**src/rtl/rx_cal_pkg.sv**
```systemverilog
// Shared types, defaults and helpers for the IDELAY tap calibrator.
package rx_cal_pkg;

  localparam int unsigned TAP_W_DEF = 5;
  localparam int unsigned CNT_W_DEF = 11;
  localparam int unsigned SAMPLE_W  = 4;

  typedef enum logic [2:0] {
    IDLE,
    LOAD,
    SETTLE,
    MEASURE,
    EVAL,
    APPLY,
    DONE
  } cal_state_e;

  // Number of differing bits between the two 4-bit sample words.
  function automatic logic [2:0] popcount4(input logic [SAMPLE_W-1:0] v);
    return 3'(v[0]) + 3'(v[1]) + 3'(v[2]) + 3'(v[3]);
  endfunction

endpackage

```
**src/rtl/idelay_tap_calibrator_if.sv**
```systemverilog
// ISERDES sample bus: reference word, delayed word and common valid.
interface idelay_tap_calibrator_if;
  import rx_cal_pkg::*;

  logic [SAMPLE_W-1:0] sample_ref;
  logic [SAMPLE_W-1:0] sample_dly;
  logic                sample_valid;

  modport master (output sample_ref, sample_dly, sample_valid);
  modport slave  (input  sample_ref, sample_dly, sample_valid);
endinterface

```
**src/rtl/mismatch_accumulator.sv**
```systemverilog
// Saturating bit-mismatch accumulator over a window of valid sample cycles.
module mismatch_accumulator
  import rx_cal_pkg::*;
#(
  parameter int unsigned CNT_W         = CNT_W_DEF,
  parameter int unsigned WINDOW_CYCLES = 256
) (
  input  logic                clk,
  input  logic                aresetn,
  input  logic                clear,
  input  logic [SAMPLE_W-1:0] sample_ref,
  input  logic [SAMPLE_W-1:0] sample_dly,
  input  logic                sample_valid,
  output logic [CNT_W-1:0]    acc,
  output logic                window_done_c
);

  localparam int unsigned VCNT_W = $clog2(WINDOW_CYCLES + 1);
  localparam int unsigned SUM_W  = CNT_W + 1;
  localparam logic [CNT_W-1:0]  ACC_MAX  = '1;
  localparam logic [VCNT_W-1:0] VCNT_END = VCNT_W'(WINDOW_CYCLES - 1);

  logic [CNT_W-1:0]  r_acc;
  logic [VCNT_W-1:0] r_vcnt;
  logic [SUM_W-1:0]  w_sum;

  assign w_sum = {1'b0, r_acc} + SUM_W'(popcount4(sample_ref ^ sample_dly));

  // Window closes on the cycle that accepts the last valid sample.
  assign window_done_c = !clear && sample_valid && (r_vcnt == VCNT_END);
  assign acc           = r_acc;

  always_ff @(posedge clk or negedge aresetn) begin : acc_reg
    if (!aresetn) begin
      r_acc  <= '0;
      r_vcnt <= '0;
    end else if (clear) begin
      r_acc  <= '0;
      r_vcnt <= '0;
    end else if (sample_valid) begin
      r_acc  <= w_sum[CNT_W] ? ACC_MAX : w_sum[CNT_W-1:0];
      r_vcnt <= r_vcnt + VCNT_W'(1);
    end
  end

endmodule

```
**src/rtl/idelay_tap_calibrator.sv**
```systemverilog
// Sweeps the IDELAYE2 tap, scores each tap by sample mismatch and loads the best.
// Optional per-tap mismatch history readback when CAL_HIST_EN is defined.
module idelay_tap_calibrator
  import rx_cal_pkg::*;
#(
  parameter int unsigned TAP_W         = TAP_W_DEF,
  parameter int unsigned NUM_TAPS      = 32,
  parameter int unsigned SETTLE_CYCLES = 8,
  parameter int unsigned WINDOW_CYCLES = 256,
  parameter int unsigned CNT_W         = CNT_W_DEF
) (
  input  logic                   clk,
  input  logic                   aresetn,
  input  logic                   idelayctrl_ready,
  input  logic                   start,
  idelay_tap_calibrator_if.slave rx,
  output logic                   idelay_ld,
  output logic [TAP_W-1:0]       idelay_cntvalue,
  output logic                   busy,
  output logic                   done,
  output logic [TAP_W-1:0]       best_tap,
  output logic [CNT_W-1:0]       best_count
`ifdef CAL_HIST_EN
  ,
  input  logic [TAP_W-1:0]       hist_addr,
  output logic [CNT_W-1:0]       hist_data
`endif
);

  localparam int unsigned SET_W = $clog2(SETTLE_CYCLES + 1);
  localparam logic [TAP_W-1:0] LAST_TAP    = TAP_W'(NUM_TAPS - 1);
  localparam logic [SET_W-1:0] SETTLE_LAST = SET_W'(SETTLE_CYCLES - 1);

  cal_state_e       r_state, w_state_nxt;
  logic [TAP_W-1:0] r_tap, w_tap_nxt;
  logic [SET_W-1:0] r_settle, w_settle_nxt;
  logic             r_ld, w_ld_nxt;
  logic [TAP_W-1:0] r_cntvalue, w_cntvalue_nxt;
  logic             r_busy, w_busy_nxt;
  logic             r_done, w_done_nxt;
  logic [TAP_W-1:0] r_best_tap, w_best_tap_nxt;
  logic [CNT_W-1:0] r_best_count, w_best_count_nxt;
  logic             w_clear;
  logic             w_window_done;
  logic             w_in_run;
  logic [CNT_W-1:0] w_acc;

  mismatch_accumulator #(
    .CNT_W         (CNT_W),
    .WINDOW_CYCLES (WINDOW_CYCLES)
  ) u_acc (
    .clk           (clk),
    .aresetn       (aresetn),
    .clear         (w_clear),
    .sample_ref    (rx.sample_ref),
    .sample_dly    (rx.sample_dly),
    .sample_valid  (rx.sample_valid),
    .acc           (w_acc),
    .window_done_c (w_window_done)
  );

  assign w_in_run = r_state inside {LOAD, SETTLE, MEASURE, EVAL, APPLY};

  always_ff @(posedge clk or negedge aresetn) begin : state_reg
    if (!aresetn) begin
      r_state      <= IDLE;
      r_tap        <= '0;
      r_settle     <= '0;
      r_ld         <= 1'b0;
      r_cntvalue   <= '0;
      r_busy       <= 1'b0;
      r_done       <= 1'b0;
      r_best_tap   <= '0;
      r_best_count <= '1;
    end else begin
      r_state      <= w_state_nxt;
      r_tap        <= w_tap_nxt;
      r_settle     <= w_settle_nxt;
      r_ld         <= w_ld_nxt;
      r_cntvalue   <= w_cntvalue_nxt;
      r_busy       <= w_busy_nxt;
      r_done       <= w_done_nxt;
      r_best_tap   <= w_best_tap_nxt;
      r_best_count <= w_best_count_nxt;
    end
  end

  // Outputs are computed for the next state so they line up with it once registered.
  always_comb begin : next_state
    w_state_nxt      = r_state;
    w_tap_nxt        = r_tap;
    w_settle_nxt     = r_settle;
    w_ld_nxt         = 1'b0;
    w_cntvalue_nxt   = r_cntvalue;
    w_best_tap_nxt   = r_best_tap;
    w_best_count_nxt = r_best_count;
    w_clear          = 1'b1;

    if (w_in_run && !idelayctrl_ready) begin
      w_state_nxt = IDLE;
    end else begin
      case (r_state)
        IDLE, DONE: begin
          if (start && idelayctrl_ready) begin
            w_state_nxt      = LOAD;
            w_tap_nxt        = '0;
            w_best_count_nxt = '1;
            w_ld_nxt         = 1'b1;
            w_cntvalue_nxt   = '0;
          end
        end
        LOAD: begin
          w_state_nxt  = SETTLE;
          w_settle_nxt = '0;
        end
        SETTLE: begin
          if (r_settle == SETTLE_LAST) begin
            w_state_nxt = MEASURE;
          end else begin
            w_settle_nxt = r_settle + SET_W'(1);
          end
        end
        MEASURE: begin
          w_clear = 1'b0;
          if (w_window_done) begin
            w_state_nxt = EVAL;
          end
        end
        EVAL: begin
          // Strict compare: on a tie the earlier (lower) tap stays selected.
          if (w_acc < r_best_count) begin
            w_best_count_nxt = w_acc;
            w_best_tap_nxt   = r_tap;
          end
          w_ld_nxt = 1'b1;
          if (r_tap == LAST_TAP) begin
            w_state_nxt    = APPLY;
            w_cntvalue_nxt = w_best_tap_nxt;
          end else begin
            w_tap_nxt      = r_tap + TAP_W'(1);
            w_state_nxt    = LOAD;
            w_cntvalue_nxt = w_tap_nxt;
          end
        end
        APPLY: begin
          w_state_nxt = DONE;
        end
        default: begin
          w_state_nxt = IDLE;
        end
      endcase
    end

    w_busy_nxt = w_state_nxt inside {LOAD, SETTLE, MEASURE, EVAL, APPLY};
    w_done_nxt = (w_state_nxt == DONE);
  end

  assign idelay_ld       = r_ld;
  assign idelay_cntvalue = r_cntvalue;
  assign busy            = r_busy;
  assign done            = r_done;
  assign best_tap        = r_best_tap;
  assign best_count      = r_best_count;

`ifdef CAL_HIST_EN
  logic [CNT_W-1:0] r_hist [NUM_TAPS];
  logic [CNT_W-1:0] r_hist_data;

  // Final mismatch of each tap, captured in EVAL; read port has one cycle latency.
  always_ff @(posedge clk or negedge aresetn) begin : hist_reg
    if (!aresetn) begin
      for (int unsigned i = 0; i < NUM_TAPS; i++) begin
        r_hist[i] <= '0;
      end
      r_hist_data <= '0;
    end else begin
      if (r_state == EVAL) begin
        r_hist[r_tap] <= w_acc;
      end
      r_hist_data <= (32'(hist_addr) < NUM_TAPS) ? r_hist[hist_addr] : '0;
    end
  end

  assign hist_data = r_hist_data;
`endif

endmodule

```
**src/flat_wrapper.sv**
```systemverilog
// flat-port wrapper written by rule: the top's interface ports become plain ports
module idelay_tap_calibrator_flat import rx_cal_pkg::*;
#(
  parameter int unsigned TAP_W         = TAP_W_DEF,
  parameter int unsigned NUM_TAPS      = 32,
  parameter int unsigned SETTLE_CYCLES = 8,
  parameter int unsigned WINDOW_CYCLES = 256,
  parameter int unsigned CNT_W         = CNT_W_DEF
)
  (clk, aresetn, idelayctrl_ready, start, idelay_ld, idelay_cntvalue, busy, done, best_tap, best_count, rx_sample_ref, rx_sample_dly, rx_sample_valid);
  idelay_tap_calibrator_if rx_i ();
  input  logic clk;
  input  logic aresetn;
  input  logic idelayctrl_ready;
  input  logic start;
  output logic idelay_ld;
  output logic [TAP_W-1:0] idelay_cntvalue;
  output logic busy;
  output logic done;
  output logic [TAP_W-1:0] best_tap;
  output logic [CNT_W-1:0] best_count;
  input wire logic [$bits(rx_i.sample_ref)-1:0] rx_sample_ref;
  input wire logic [$bits(rx_i.sample_dly)-1:0] rx_sample_dly;
  input wire logic [$bits(rx_i.sample_valid)-1:0] rx_sample_valid;
  assign rx_i.sample_ref = rx_sample_ref;
  assign rx_i.sample_dly = rx_sample_dly;
  assign rx_i.sample_valid = rx_sample_valid;
  idelay_tap_calibrator #(.TAP_W(TAP_W), .NUM_TAPS(NUM_TAPS), .SETTLE_CYCLES(SETTLE_CYCLES), .WINDOW_CYCLES(WINDOW_CYCLES), .CNT_W(CNT_W)) u_core (.clk(clk), .aresetn(aresetn), .idelayctrl_ready(idelayctrl_ready), .start(start), .rx(rx_i), .idelay_ld(idelay_ld), .idelay_cntvalue(idelay_cntvalue), .busy(busy), .done(done), .best_tap(best_tap), .best_count(best_count));
endmodule
```
**config.mk**
```make
export PLATFORM = asap7
export DESIGN_NAME = idelay_tap_calibrator_flat
export DESIGN_NICKNAME = d
export VERILOG_FILES = /design/src/rtl/rx_cal_pkg.sv /design/src/rtl/idelay_tap_calibrator_if.sv /design/src/rtl/mismatch_accumulator.sv /design/src/rtl/idelay_tap_calibrator.sv /design/src/flat_wrapper.sv
export SDC_FILE = /design/constraint.sdc
export NUM_CORES = 1
export LEC_CHECK = 0
export BUFFER_PORTS_ARGS = -buffer_cell BUFx2_ASAP7_75t_R
export CAP_MARGIN = 20
export CORE_MARGIN = 1
export CORE_UTILIZATION = 40
export CORNER = BC
export DETAILED_ROUTE_END_ITERATION = 16
export GPL_TIMING_DRIVEN = 0
export PLACE_DENSITY = 0.63
export SKIP_CTS_REPAIR_TIMING = 1
export SLEW_MARGIN = 20
export SYNTH_ARGS = -nofsm -noshare
export SYNTH_HDL_FRONTEND = slang
export SYNTH_SLANG_ARGS = --single-unit
```
**constraint.sdc**
```tcl
# times in ps, capacitances in fF
create_clock -name clk -period 330 [get_ports clk]
set_input_delay 66 -clock clk [delete_from_list [all_inputs] [get_ports clk]]
set_output_delay 66 -clock clk [all_outputs]
set_load 10 [all_outputs]
```
**asap7_excerpts/config.mk**
```make
# From asap7/config.mk (excerpt)
# The design's config.mk overrides what is set with ?=.
export DONT_USE_CELLS          = *x1p*_ASAP7* *xp*_ASAP7*
export DONT_USE_CELLS          += SDF* ICG*
export IO_PLACER_H             ?= M4
export IO_PLACER_V             ?= M5
export PLACE_DENSITY ?= 0.60
export MIN_ROUTING_LAYER       ?= M2
export MIN_CLK_ROUTING_LAYER   ?= M4
export MAX_ROUTING_LAYER       ?= M7
```
**asap7_excerpts/tech.lef**
```lef
# From asap7/lef/asap7_tech_1x_201209.lef (excerpt)
LAYER M1
  TYPE ROUTING ;
  DIRECTION VERTICAL ;
  PITCH 0.036 ;
  WIDTH 0.018 ;
END M1
LAYER M2
  TYPE ROUTING ;
  DIRECTION HORIZONTAL ;
  WIDTH 0.018 ;
  PITCH 0.045 0.036 ;
END M2
LAYER M3
  TYPE ROUTING ;
  DIRECTION VERTICAL ;
  PITCH 0.036 ;
  WIDTH 0.018 ;
END M3
LAYER M4
  TYPE ROUTING ;
  DIRECTION HORIZONTAL ;
  PITCH 0.048 ;
  WIDTH 0.024 ;
END M4
LAYER M5
  TYPE ROUTING ;
  DIRECTION VERTICAL ;
  PITCH 0.048 ;
  WIDTH 0.024 ;
END M5
LAYER M6
  TYPE ROUTING ;
  DIRECTION HORIZONTAL ;
  PITCH 0.064 ;
  WIDTH 0.032 ;
END M6
LAYER M7
  TYPE ROUTING ;
  DIRECTION VERTICAL ;
  PITCH 0.064 ;
  WIDTH 0.032 ;
  TYPE ROUTING ;
  DIRECTION VERTICAL ;
END M7
# From asap7/lef/asap7sc7p5t_28_R_1x_220121a.lef (excerpt)
SITE asap7sc7p5t
  CLASS CORE ;
  SIZE 0.054 BY 0.270 ;
END asap7sc7p5t
```
**asap7_excerpts/setRC.tcl**
```tcl
# From asap7/setRC.tcl (excerpt)
# Resistance in kohm and capacitance in fF, per um of wire. Final timing uses extracted values instead.
set_layer_rc -layer M2 -resistance 4.62311E-02 -capacitance 1.84542E-01
set_layer_rc -layer M3 -resistance 3.63251E-02 -capacitance 1.53955E-01
set_layer_rc -layer M4 -resistance 2.03083E-02 -capacitance 1.89434E-01
set_layer_rc -layer M5 -resistance 1.93005E-02 -capacitance 1.71593E-01
set_layer_rc -layer M6 -resistance 1.18619E-02 -capacitance 1.76146E-01
set_layer_rc -layer M7 -resistance 1.25311E-02 -capacitance 1.47030E-01
set_wire_rc -signal -resistance 3.23151E-02 -capacitance 1.73323E-01
set_wire_rc -clock -resistance 5.13971E-02 -capacitance 1.44549E-01
```
**asap7_excerpts/cells.lib**
```liberty
/* Excerpt of the cell library that the flow read, with its values unchanged. It holds, for a
   selection of cell families, the type with the most total area after synthesis. It also covers
   part of the worst setup path after layout. Some of that path's arcs have their delay table, with
   only the index points near the path's slews and loads. Of an arc's conditions, only those that
   set its delay on the path are kept. Further tables are examples, with their first few index
   points only. Units and nominal conditions, the same in each file, are given once. Everything else
   is left out. */
/* asap7/lib/NLDM/asap7sc7p5t_INVBUF_RVT_FF_nldm_220122.lib.gz */
library (asap7sc7p5t_INVBUF_RVT_FF_nldm_211120) {
  delay_model : table_lookup;
  capacitive_load_unit (1,ff);
  leakage_power_unit : "1pW";
  time_unit : "1ps";
  voltage_unit : "1V";
  nom_temperature : 0;
  nom_voltage : 0.77;
  operating_conditions (PVT_0P77V_0C) {
    process : 1;
    temperature : 0;
    voltage : 0.77;
  }
  lu_table_template (delay_template_7x7_x1) {
    variable_1 : input_net_transition;
    variable_2 : total_output_net_capacitance;
  }
  cell (INVx1_ASAP7_75t_R) {
    area : 0.04374;
    pin (Y) {
      direction : output;
      function : "!A";
      max_capacitance : 46.08;
      timing () {
        related_pin : "A";
        timing_sense : negative_unate;
        timing_type : combinational;
        cell_rise (delay_template_7x7_x1) {
          index_1 ("10, 20, 40");
          index_2 ("0.72, 1.44, 2.88");
          values ( \
            "6.61307, 8.77241, 12.5882", \
            "8.68634, 11.5546, 16.0743", \
            "11.5826, 15.3862, 21.4407" \
          );
        }
      }
    }
    pin (A) {
      direction : input;
      capacitance : 0.683716;
    }
  }
}
/* asap7/lib/NLDM/asap7sc7p5t_OA_RVT_FF_nldm_211120.lib.gz */
library (asap7sc7p5t_OA_RVT_FF_nldm_211120) {
  lu_table_template (delay_template_7x7_x1) {
    variable_1 : input_net_transition;
    variable_2 : total_output_net_capacitance;
  }
  cell (OA211x2_ASAP7_75t_R) {
    area : 0.11664;
    pin (Y) {
      direction : output;
      function : "(A1 * B * C) + (A2 * B * C)";
      max_capacitance : 92.16;
      timing () {
        related_pin : "A2";
        timing_sense : positive_unate;
        timing_type : combinational;
        cell_fall (delay_template_7x7_x1) {
          index_1 ("5, 10, 20, 40");
          index_2 ("1.44, 2.88");
          values ( \
            "22.2619, 25.0591", \
            "23.5575, 26.3436", \
            "26.6167, 29.4031", \
            "32.2548, 35.0184" \
          );
        }
      }
    }
    pin (A1) {
      direction : input;
      capacitance : 0.541166;
    }
    pin (A2) {
      direction : input;
      capacitance : 0.570419;
    }
    pin (B) {
      direction : input;
      capacitance : 0.437017;
    }
    pin (C) {
      direction : input;
      capacitance : 0.447261;
    }
  }
}
/* asap7/lib/NLDM/asap7sc7p5t_SIMPLE_RVT_FF_nldm_211120.lib.gz */
library (asap7sc7p5t_SIMPLE_RVT_FF_nldm_250407) {
  lu_table_template (delay_template_7x7) {
    variable_1 : input_net_transition;
    variable_2 : total_output_net_capacitance;
  }
  cell (AND2x2_ASAP7_75t_R) {
    area : 0.08748;
    cell_leakage_power : 91.3895;
    leakage_power () {
      value : 91.3895;
    }
    pin (Y) {
      direction : output;
      function : "(A * B)";
      max_capacitance : 92.16;
    }
    pin (A) {
      direction : input;
      capacitance : 0.565527;
    }
    pin (B) {
      direction : input;
      capacitance : 0.577011;
    }
  }
  cell (FAx1_ASAP7_75t_R) {
    area : 0.20412;
    pin (CON) {
      direction : output;
      function : "(!A * !B) + (!A * !CI) + (!B * !CI)";
      max_capacitance : 46.08;
      timing () {
        related_pin : "A";
        timing_sense : negative_unate;
        timing_type : combinational;
        when : "(B * !CI)";
        cell_rise (delay_template_7x7) {
          index_1 ("40, 80");
          index_2 ("2.88, 5.76, 11.52");
          values ( \
            "33.9715, 48.9465, 78.7115", \
            "41.6533, 58.1938, 88.3049" \
          );
        }
      }
    }
    pin (SN) {
      direction : output;
      function : "(A * B * !CI) + (A * !B * CI) + (!A * B * CI) + (!A * !B * !CI)";
      max_capacitance : 46.08;
    }
    pin (A) {
      direction : input;
      capacitance : 2.04328;
    }
    pin (B) {
      direction : input;
      capacitance : 2.24198;
    }
    pin (CI) {
      direction : input;
      capacitance : 1.65129;
    }
  }
  cell (OR3x1_ASAP7_75t_R) {
    area : 0.08748;
    cell_leakage_power : 72.8067;
    leakage_power () {
      value : 72.8067;
    }
    pin (Y) {
      direction : output;
      function : "(A) + (B) + (C)";
      max_capacitance : 46.08;
      timing () {
        related_pin : "B";
        timing_sense : positive_unate;
        timing_type : combinational;
        cell_fall (delay_template_7x7) {
          index_1 ("20, 40, 80");
          index_2 ("0.72, 1.44");
          values ( \
            "22.4748, 25.0305", \
            "25.9875, 28.6273", \
            "31.447, 34.216" \
          );
        }
      }
    }
    pin (A) {
      direction : input;
      capacitance : 0.653695;
    }
    pin (B) {
      direction : input;
      capacitance : 0.613187;
    }
    pin (C) {
      direction : input;
      capacitance : 0.646268;
    }
  }
}
/* asap7/lib/NLDM/asap7sc7p5t_SEQ_RVT_FF_nldm_220123.lib */
library (asap7sc7p5t_SEQ_RVT_FF_nldm_220123) {
  power_lut_template (passive_power_template_7x1) {
    variable_1 : input_transition_time;
  }
  cell (DFFASRHQNx1_ASAP7_75t_R) {
    area : 0.37908;
    leakage_power () {
      value : 190.671;
    }
    pin (QN) {
      direction : output;
      function : "IQN";
      max_capacitance : 46.08;
    }
    pin (CLK) {
      direction : input;
      capacitance : 0.503152;
      internal_power () {
        when : "(!D * !RESETN * !SETN * !QN)";
        rise_power (passive_power_template_7x1) {
          index_1 ("5, 10");
          values ( \
            "0.3345, 0.32966" \
          );
        }
      }
    }
    pin (D) {
      direction : input;
      capacitance : 0.623429;
    }
    pin (RESETN) {
      direction : input;
      capacitance : 0.802909;
    }
    pin (SETN) {
      direction : input;
      capacitance : 1.16446;
    }
    ff (IQN,IQNN) {
      clear : "!SETN";
      clocked_on : "CLK";
      next_state : "!D";
      preset : "!RESETN";
    }
  }
}
```
# == Yosys cells after proc, flatten, opt, wreduce, memory -nomap -nowiden ==
# Index checks and enable logic that the tools add are counted.
# word_totals
register_bits,56
out_inout_bits,24
wordCells,85
# op_classes
addsub,7
order_cmp,1
eq_ne,19
muxes,27
n_bitwise,2
n_reduce_logical,18
# op_table
op,n
$mux 11,5
$pmux 11 s2,1
$mux 5,4
$pmux 5 s2,2
$eq 3x3->1 const B,6
$mux 9,2
$pmux 3 s6,1
$mux 3,5
$add 11x3->12,1
$eq 3x2->1 const B,4
$lt 11x11->1,1
$reduce_bool 5->1,2
$add 9x1->9 const B,1
$eq 9x8->1 const B,1
$pmux 4 s2,1
$reduce_and 4->1,2
$eq 3x1->1 const B,2
$ne 2x2->1 const B,3
$reduce_and 3->1,2
$reduce_bool 2->1,3
$add 5x1->5 const B,1
$eq 5x5->1 const B,1
$add 4x1->4 const B,1
$eq 4x3->1 const B,1
other kinds (14),21

# == Logic depth before layout (Yosys ltp) ==
# logic_depth
word_depth,12
mapped_depth,9

# == Modules after synthesis ==
# Synthesis repeated with hierarchy kept, for this count alone.
# unflattened
hier_cells,409
hier_area_um2,56.337
# modules_own_cells
module,instances,cells_per_inst,area_each_um2,seq_area_each_um2
idelay_tap_calibrator,1,295,39.351,13.647
mismatch_accumulator,1,114,16.986,7.582

# == Worst setup path after synthesis ==
# No wires, ideal clock.
# synth_path
kind,input port to flip-flop
startpoint,in rx_sample_dly[0]
endpoint,reg u_core.u_acc.r_acc[1] (netlist: u_core.u_acc.acc[1])
setup_ps,5.9
t_arrival_ps,298.7
required_ps,324.1
setup_slack_ps,25.3
cell_stages,9
cell_sequence,XNOR2x2 -> FAx1 -> FAx1 -> FAx1 -> INVx1 -> NOR2x1 -> AND3x1 -> OR3x1 -> OA211x2
# synth_between
elab_chain_len,8
# synth_rtl
element,line,text
"start, declared",flat_wrapper.sv:23,input wire logic [$bits(rx_i.sample_dly)-1:0] rx_sample_dly;
$xor 4x4->4,mismatch_accumulator.sv:27,"assign w_sum = {1'b0, r_acc} + SUM_W'(popcount4(sample_ref ^ sample_dly));"
$add 1x1->2,rx_cal_pkg.sv:20,return 3'(v[0]) + 3'(v[1]) + 3'(v[2]) + 3'(v[3]);
$add 2x1->3,rx_cal_pkg.sv:20,
$add 3x1->3,rx_cal_pkg.sv:20,
$add 11x3->12,mismatch_accumulator.sv:27,
$mux 11,mismatch_accumulator.sv:41,r_acc <= w_sum[CNT_W] ? ACC_MAX : w_sum[CNT_W-1:0];
$mux 11,mismatch_accumulator.sv:40,end else if (sample_valid) begin
$mux 11,mismatch_accumulator.sv:37,end else if (clear) begin
"end signal, assigned",mismatch_accumulator.sv:41,
"end, declared",mismatch_accumulator.sv:23,logic [CNT_W-1:0] r_acc;
# No other way between the ends. The select of a mux whose other input is x is not followed.
# A chain may end at the register's enable or synchronous reset.

# == Worst setup path after layout ==
# layout_path
startpoint,reg u_core.u_acc.r_acc[0] (netlist: u_core.u_acc.acc[0])
endpoint,reg u_core.u_acc.r_acc[6] (netlist: u_core.u_acc.acc[6])
# layout_between
elab_chain_len,4
# layout_rtl
element,line
$add 11x3->12,mismatch_accumulator.sv:27
$mux 11,mismatch_accumulator.sv:41
$mux 11,mismatch_accumulator.sv:40
$mux 11,mismatch_accumulator.sv:37
# No other way between the ends. The select of a mux whose other input is x is not followed.

# == Cells and area after synthesis, for the excerpt's cell types ==
# synth_cell_usage
cell,n,area_um2
DFFASRHQNx1,56,21.228
AND2x2,28,2.449
OR3x1,24,2.100
INVx1,43,1.881
OA211x2,12,1.400
FAx1,3,0.612
other types (33),180,19.843
total,346,49.514

# == Slew, load and delay along the final worst setup path ==
# Loads are pin plus wire capacitance. Wire resistance can move a delay away from a plain table lookup.
# layout_launch
kind,flip-flop to flip-flop
launch_clk_at_ps,44.9
# layout_path_arcs
cell,arc,edges,input_wire_delay_ps,in_slew_ps,output_load_fF,cell_delay_ps
DFFASRHQNx1,CLK -> QN,rise -> rise,0.0,22.8,5.49,59.5
FAx1,A -> SN,rise -> fall,0.6,43.5,2.07,52.5
FAx1,A -> CON,fall -> rise,0.1,45.4,2.89,35.0
FAx1,CI -> CON,rise -> fall,0.2,51.0,2.01,28.1
INVx1,A -> Y,fall -> rise,0.2,36.6,1.71,15.8
NOR2x1,A -> Y,rise -> fall,0.1,19.5,3.00,16.9
AND3x1,B -> Y,fall -> fall,0.3,21.1,6.02,27.8
OR3x1,B -> Y,fall -> fall,0.6,33.6,1.24,26.7
OA211x2,A2 -> Y,fall -> fall,0.0,11.7,0.65,22.5
# layout_capture
t_arrival_ps,332.0
required_ps,371.7
setup_slack_ps,39.7

==> results.md <==
* Clock skew at approximately 2.9 ps
* Post-synth top area share at between 40% and 50%
* Most frequent cells in the layout: 56 x DFFASRHQNx1, 56 x TIEHIx1, 43 x INVx1
* Die footprint at approximately 170 sq um
* Async set-reset flop share out of synthesis at between 90% and 100%
* Max IR drop VDD at approximately 0.007 V
* Yosys cell types at 39
* HP Class: register to register
* Peak Freq at 3440 MHz
* Placement row count at 40
* CP Data Required Time at 372 ps
* Final HPWL DP at around 650 microns
* Crit path time final at 290 ps
* # DRC at 0
* Share of cells above drive strength 1 at about a third
* Worst Tran Pin Value at 209 ps
* Initial Util at between 40 and 50%
* Post-place instance area at roughly 57 sq um
* Worst slew margin at 34.7%
* Port bufs at 34
* Gr usage total at 6.47%
* H-tree depth at 2
* Crit path from: u_core.u_acc.acc[0]$_DFFE_PN0P_
* Number of warnings issued by yosys at 1
* Die width at between 10 and 15 microns
* Largest net degree at the start of global routing at 57
* Primary FF master, synth: DFFASRHQNx1
* Clk Latency, worst-skew pair at ~45 ps
* Clk sinks at 56
* Clk slew on worst S/H paths at 23 ps
* Worst r2r src: u_core.u_acc.acc[0]$_DFFE_PN0P_
* Detail Route Antenna Nets at 0
* Cells after Synth at between 300 and 400
* ANT cells at 0
* Via count at approximately 3300
* PD cells at 11000 nW/um^2
* GR Util M2 at around 14%
* Final Cell Area at between 50 and 60 sq um
* Via count of the first global-routing pass at between 3000 and 4000
* Routed len/inst at about 1.7 microns
* Total Routed Length at about 900 microns
* # fillers at approximately 610
* Worst EP arrival at 332 ps
* Final worst path period share at 88.0%
* P_leak at approximately 0.033 uW
* Top post-synthesis cells by area: DFFASRHQNx1 43%, AND2x2 4.9%, OR3x1 4.2%, INVx1 3.8%, AND3x1 3.4%
* Synth Cell Area at 49.5 sq um
* CTS Buffer Depth at 2
* RSZ-0062 raised after global routing: no
* Crit Path Max Fanout at 8
* Setup total negative slack at 0 ps
* Final hold vios at 0
* Drt pass-1 iters at 2
* First-pass GRT wire length at about 1.5 mm
* Setup Viol. Count Final at 0
* GP Congestion at 0.495
* Area delta synth->final at 16.4%
* Critical Path Sink Type: register
* M3 Use GR at 13.3%
* Worst Setup Path Type: register to register
* Dominant cell type by area after synthesis: DFFASRHQNx1
* Critical hold path startpoint: u_core.best_tap[2]$_DFFE_PN0P_
* Status: complete, no violations
* Num ports at 37
* CTS tree: built
* Root Buffer: BUFx4
* Mapped Avg Cell Area at between 0.1 and 0.15 sq um
* Vias per inst at 6.37
* M4 Use GR at under 10%
* Maxcap violations at 0
* Synth Register Bits at 56
* Final #Nets at between 400 and 500
* Hold Slack at about 40 ps
* GR peak layer: M2
* Sequential cell area fraction in the yosys report at between 40% and 50%
* DR iter-0 viols at 73
* CP startpoint kind: register
* CORE AREA at about 120 sq um
* Total CTS buffers at 5
* Total grt overflow at 0
* Die span in y at about 13 microns
* PnR Total Power at around 640 uW
* Max-slew violation count at 0
[critical path, stage by stage, from the launching register on]
cell and delay [ps]:
DFFASRHQNx1 60, FAx1 53, FAx1 35, FAx1 28, INVx1 16, NOR2x1 17
AND3x1 28, OR3x1 27, OA211x2 23
[per-stage QoR]
stage	std cells	util (%)	worst slack, ps
after floorplan	401	-	25.3
after global placement	515	47.5	0.313
after detailed placement	515	47.5	0.810
after CTS	523	48.2	39.1
after global routing	523	48.2	27.5
final	523	48.2	39.7
[layer usage]
metal  vias up  routed length, microns
M1        1302                       -
M2        1903                     358
M3         108                     449
M4          18                      53
M5           0                      21
M6           0                       0
M7           -                       0
[cell usage after synthesis (3+ instances only)]
cell type,n
AND2x2,28
AND3x1,19
AND4x1,10
AO21x1,11
AO22x1,3
AOI21x1,7
AOI22x1,11
BUFx2,8
BUFx3,7
BUFx6f,3
DFFASRHQNx1,56
FAx1,3
INVx1,43
INVx2,5
MAJx2,4
NAND2x1,19
NAND3x1,3
NOR2x1,7
OA211x2,12
OA21x2,12
OAI21x1,10
OR2x2,5
OR3x1,24
OR4x1,6
XNOR2x2,6
XOR2x2,8
[where the power goes]
| group | switching (uW) | internal [uW] |
|---|---|---|
| sequential | 22.9 | 216 |
| clock | 85.8 | 60.8 |
| combinational | 145 | 104 |
| total | 254 | 382 |
[logic make-up (layout without fill, tap and decap cells)]
| group | Yosys count | in the layout | synth area share [%] |
|---|---|---|---|
| buffers and inverters | 68 | 110 | 8.16 |
| AND/OR/NAND/NOR | 125 | 125 | 23.8 |
| XOR/XNOR | 14 | 14 | 4.53 |
| other | 1 | 56 | 0.0883 |
| adder cells (fa/ha/maj) | 7 | 7 | 2.30 |
| flip-flops | 56 | 56 | 42.9 |
| AO/OA/AOI/OAI | 75 | 75 | 18.3 |
[area by class of cell]
class	instances	area (sq um)	share of cell area, %
Timing Repair Buffer	34	2.48	4.30
Inverter	48	2.17	3.77
Buffer	20	1.87	3.24
Sequential cell	56	21.2	36.8
Multi-Input combinational cell	221	24.2	42.0
Clock buffer	6	0.744	1.29
Clock inverter	2	0.160	0.278
Tap cell	80	2.33	4.05
Tie cell	56	2.45	4.25
[path summary, 6_finish.rpt]
kind	end	slack (ps)	depth (start not counted)
min in group asynchronous	u_core.best_tap[0]$_DFFE_PN0P_	53	1
setup reg to reg	u_core.u_acc.acc[6]$_DFFE_PN0P_	40	8
hold / removal	u_core.best_tap[2]$_DFFE_PN0P_	40	1
setup / recovery	u_core.u_acc.acc[6]$_DFFE_PN0P_	40	8
max in group asynchronous	u_core.best_count[9]$_DFFE_PN1P_	191	1
hold reg to reg	u_core.best_tap[2]$_DFFE_PN0P_	40	1
Power figures use the tool's default switching activity.
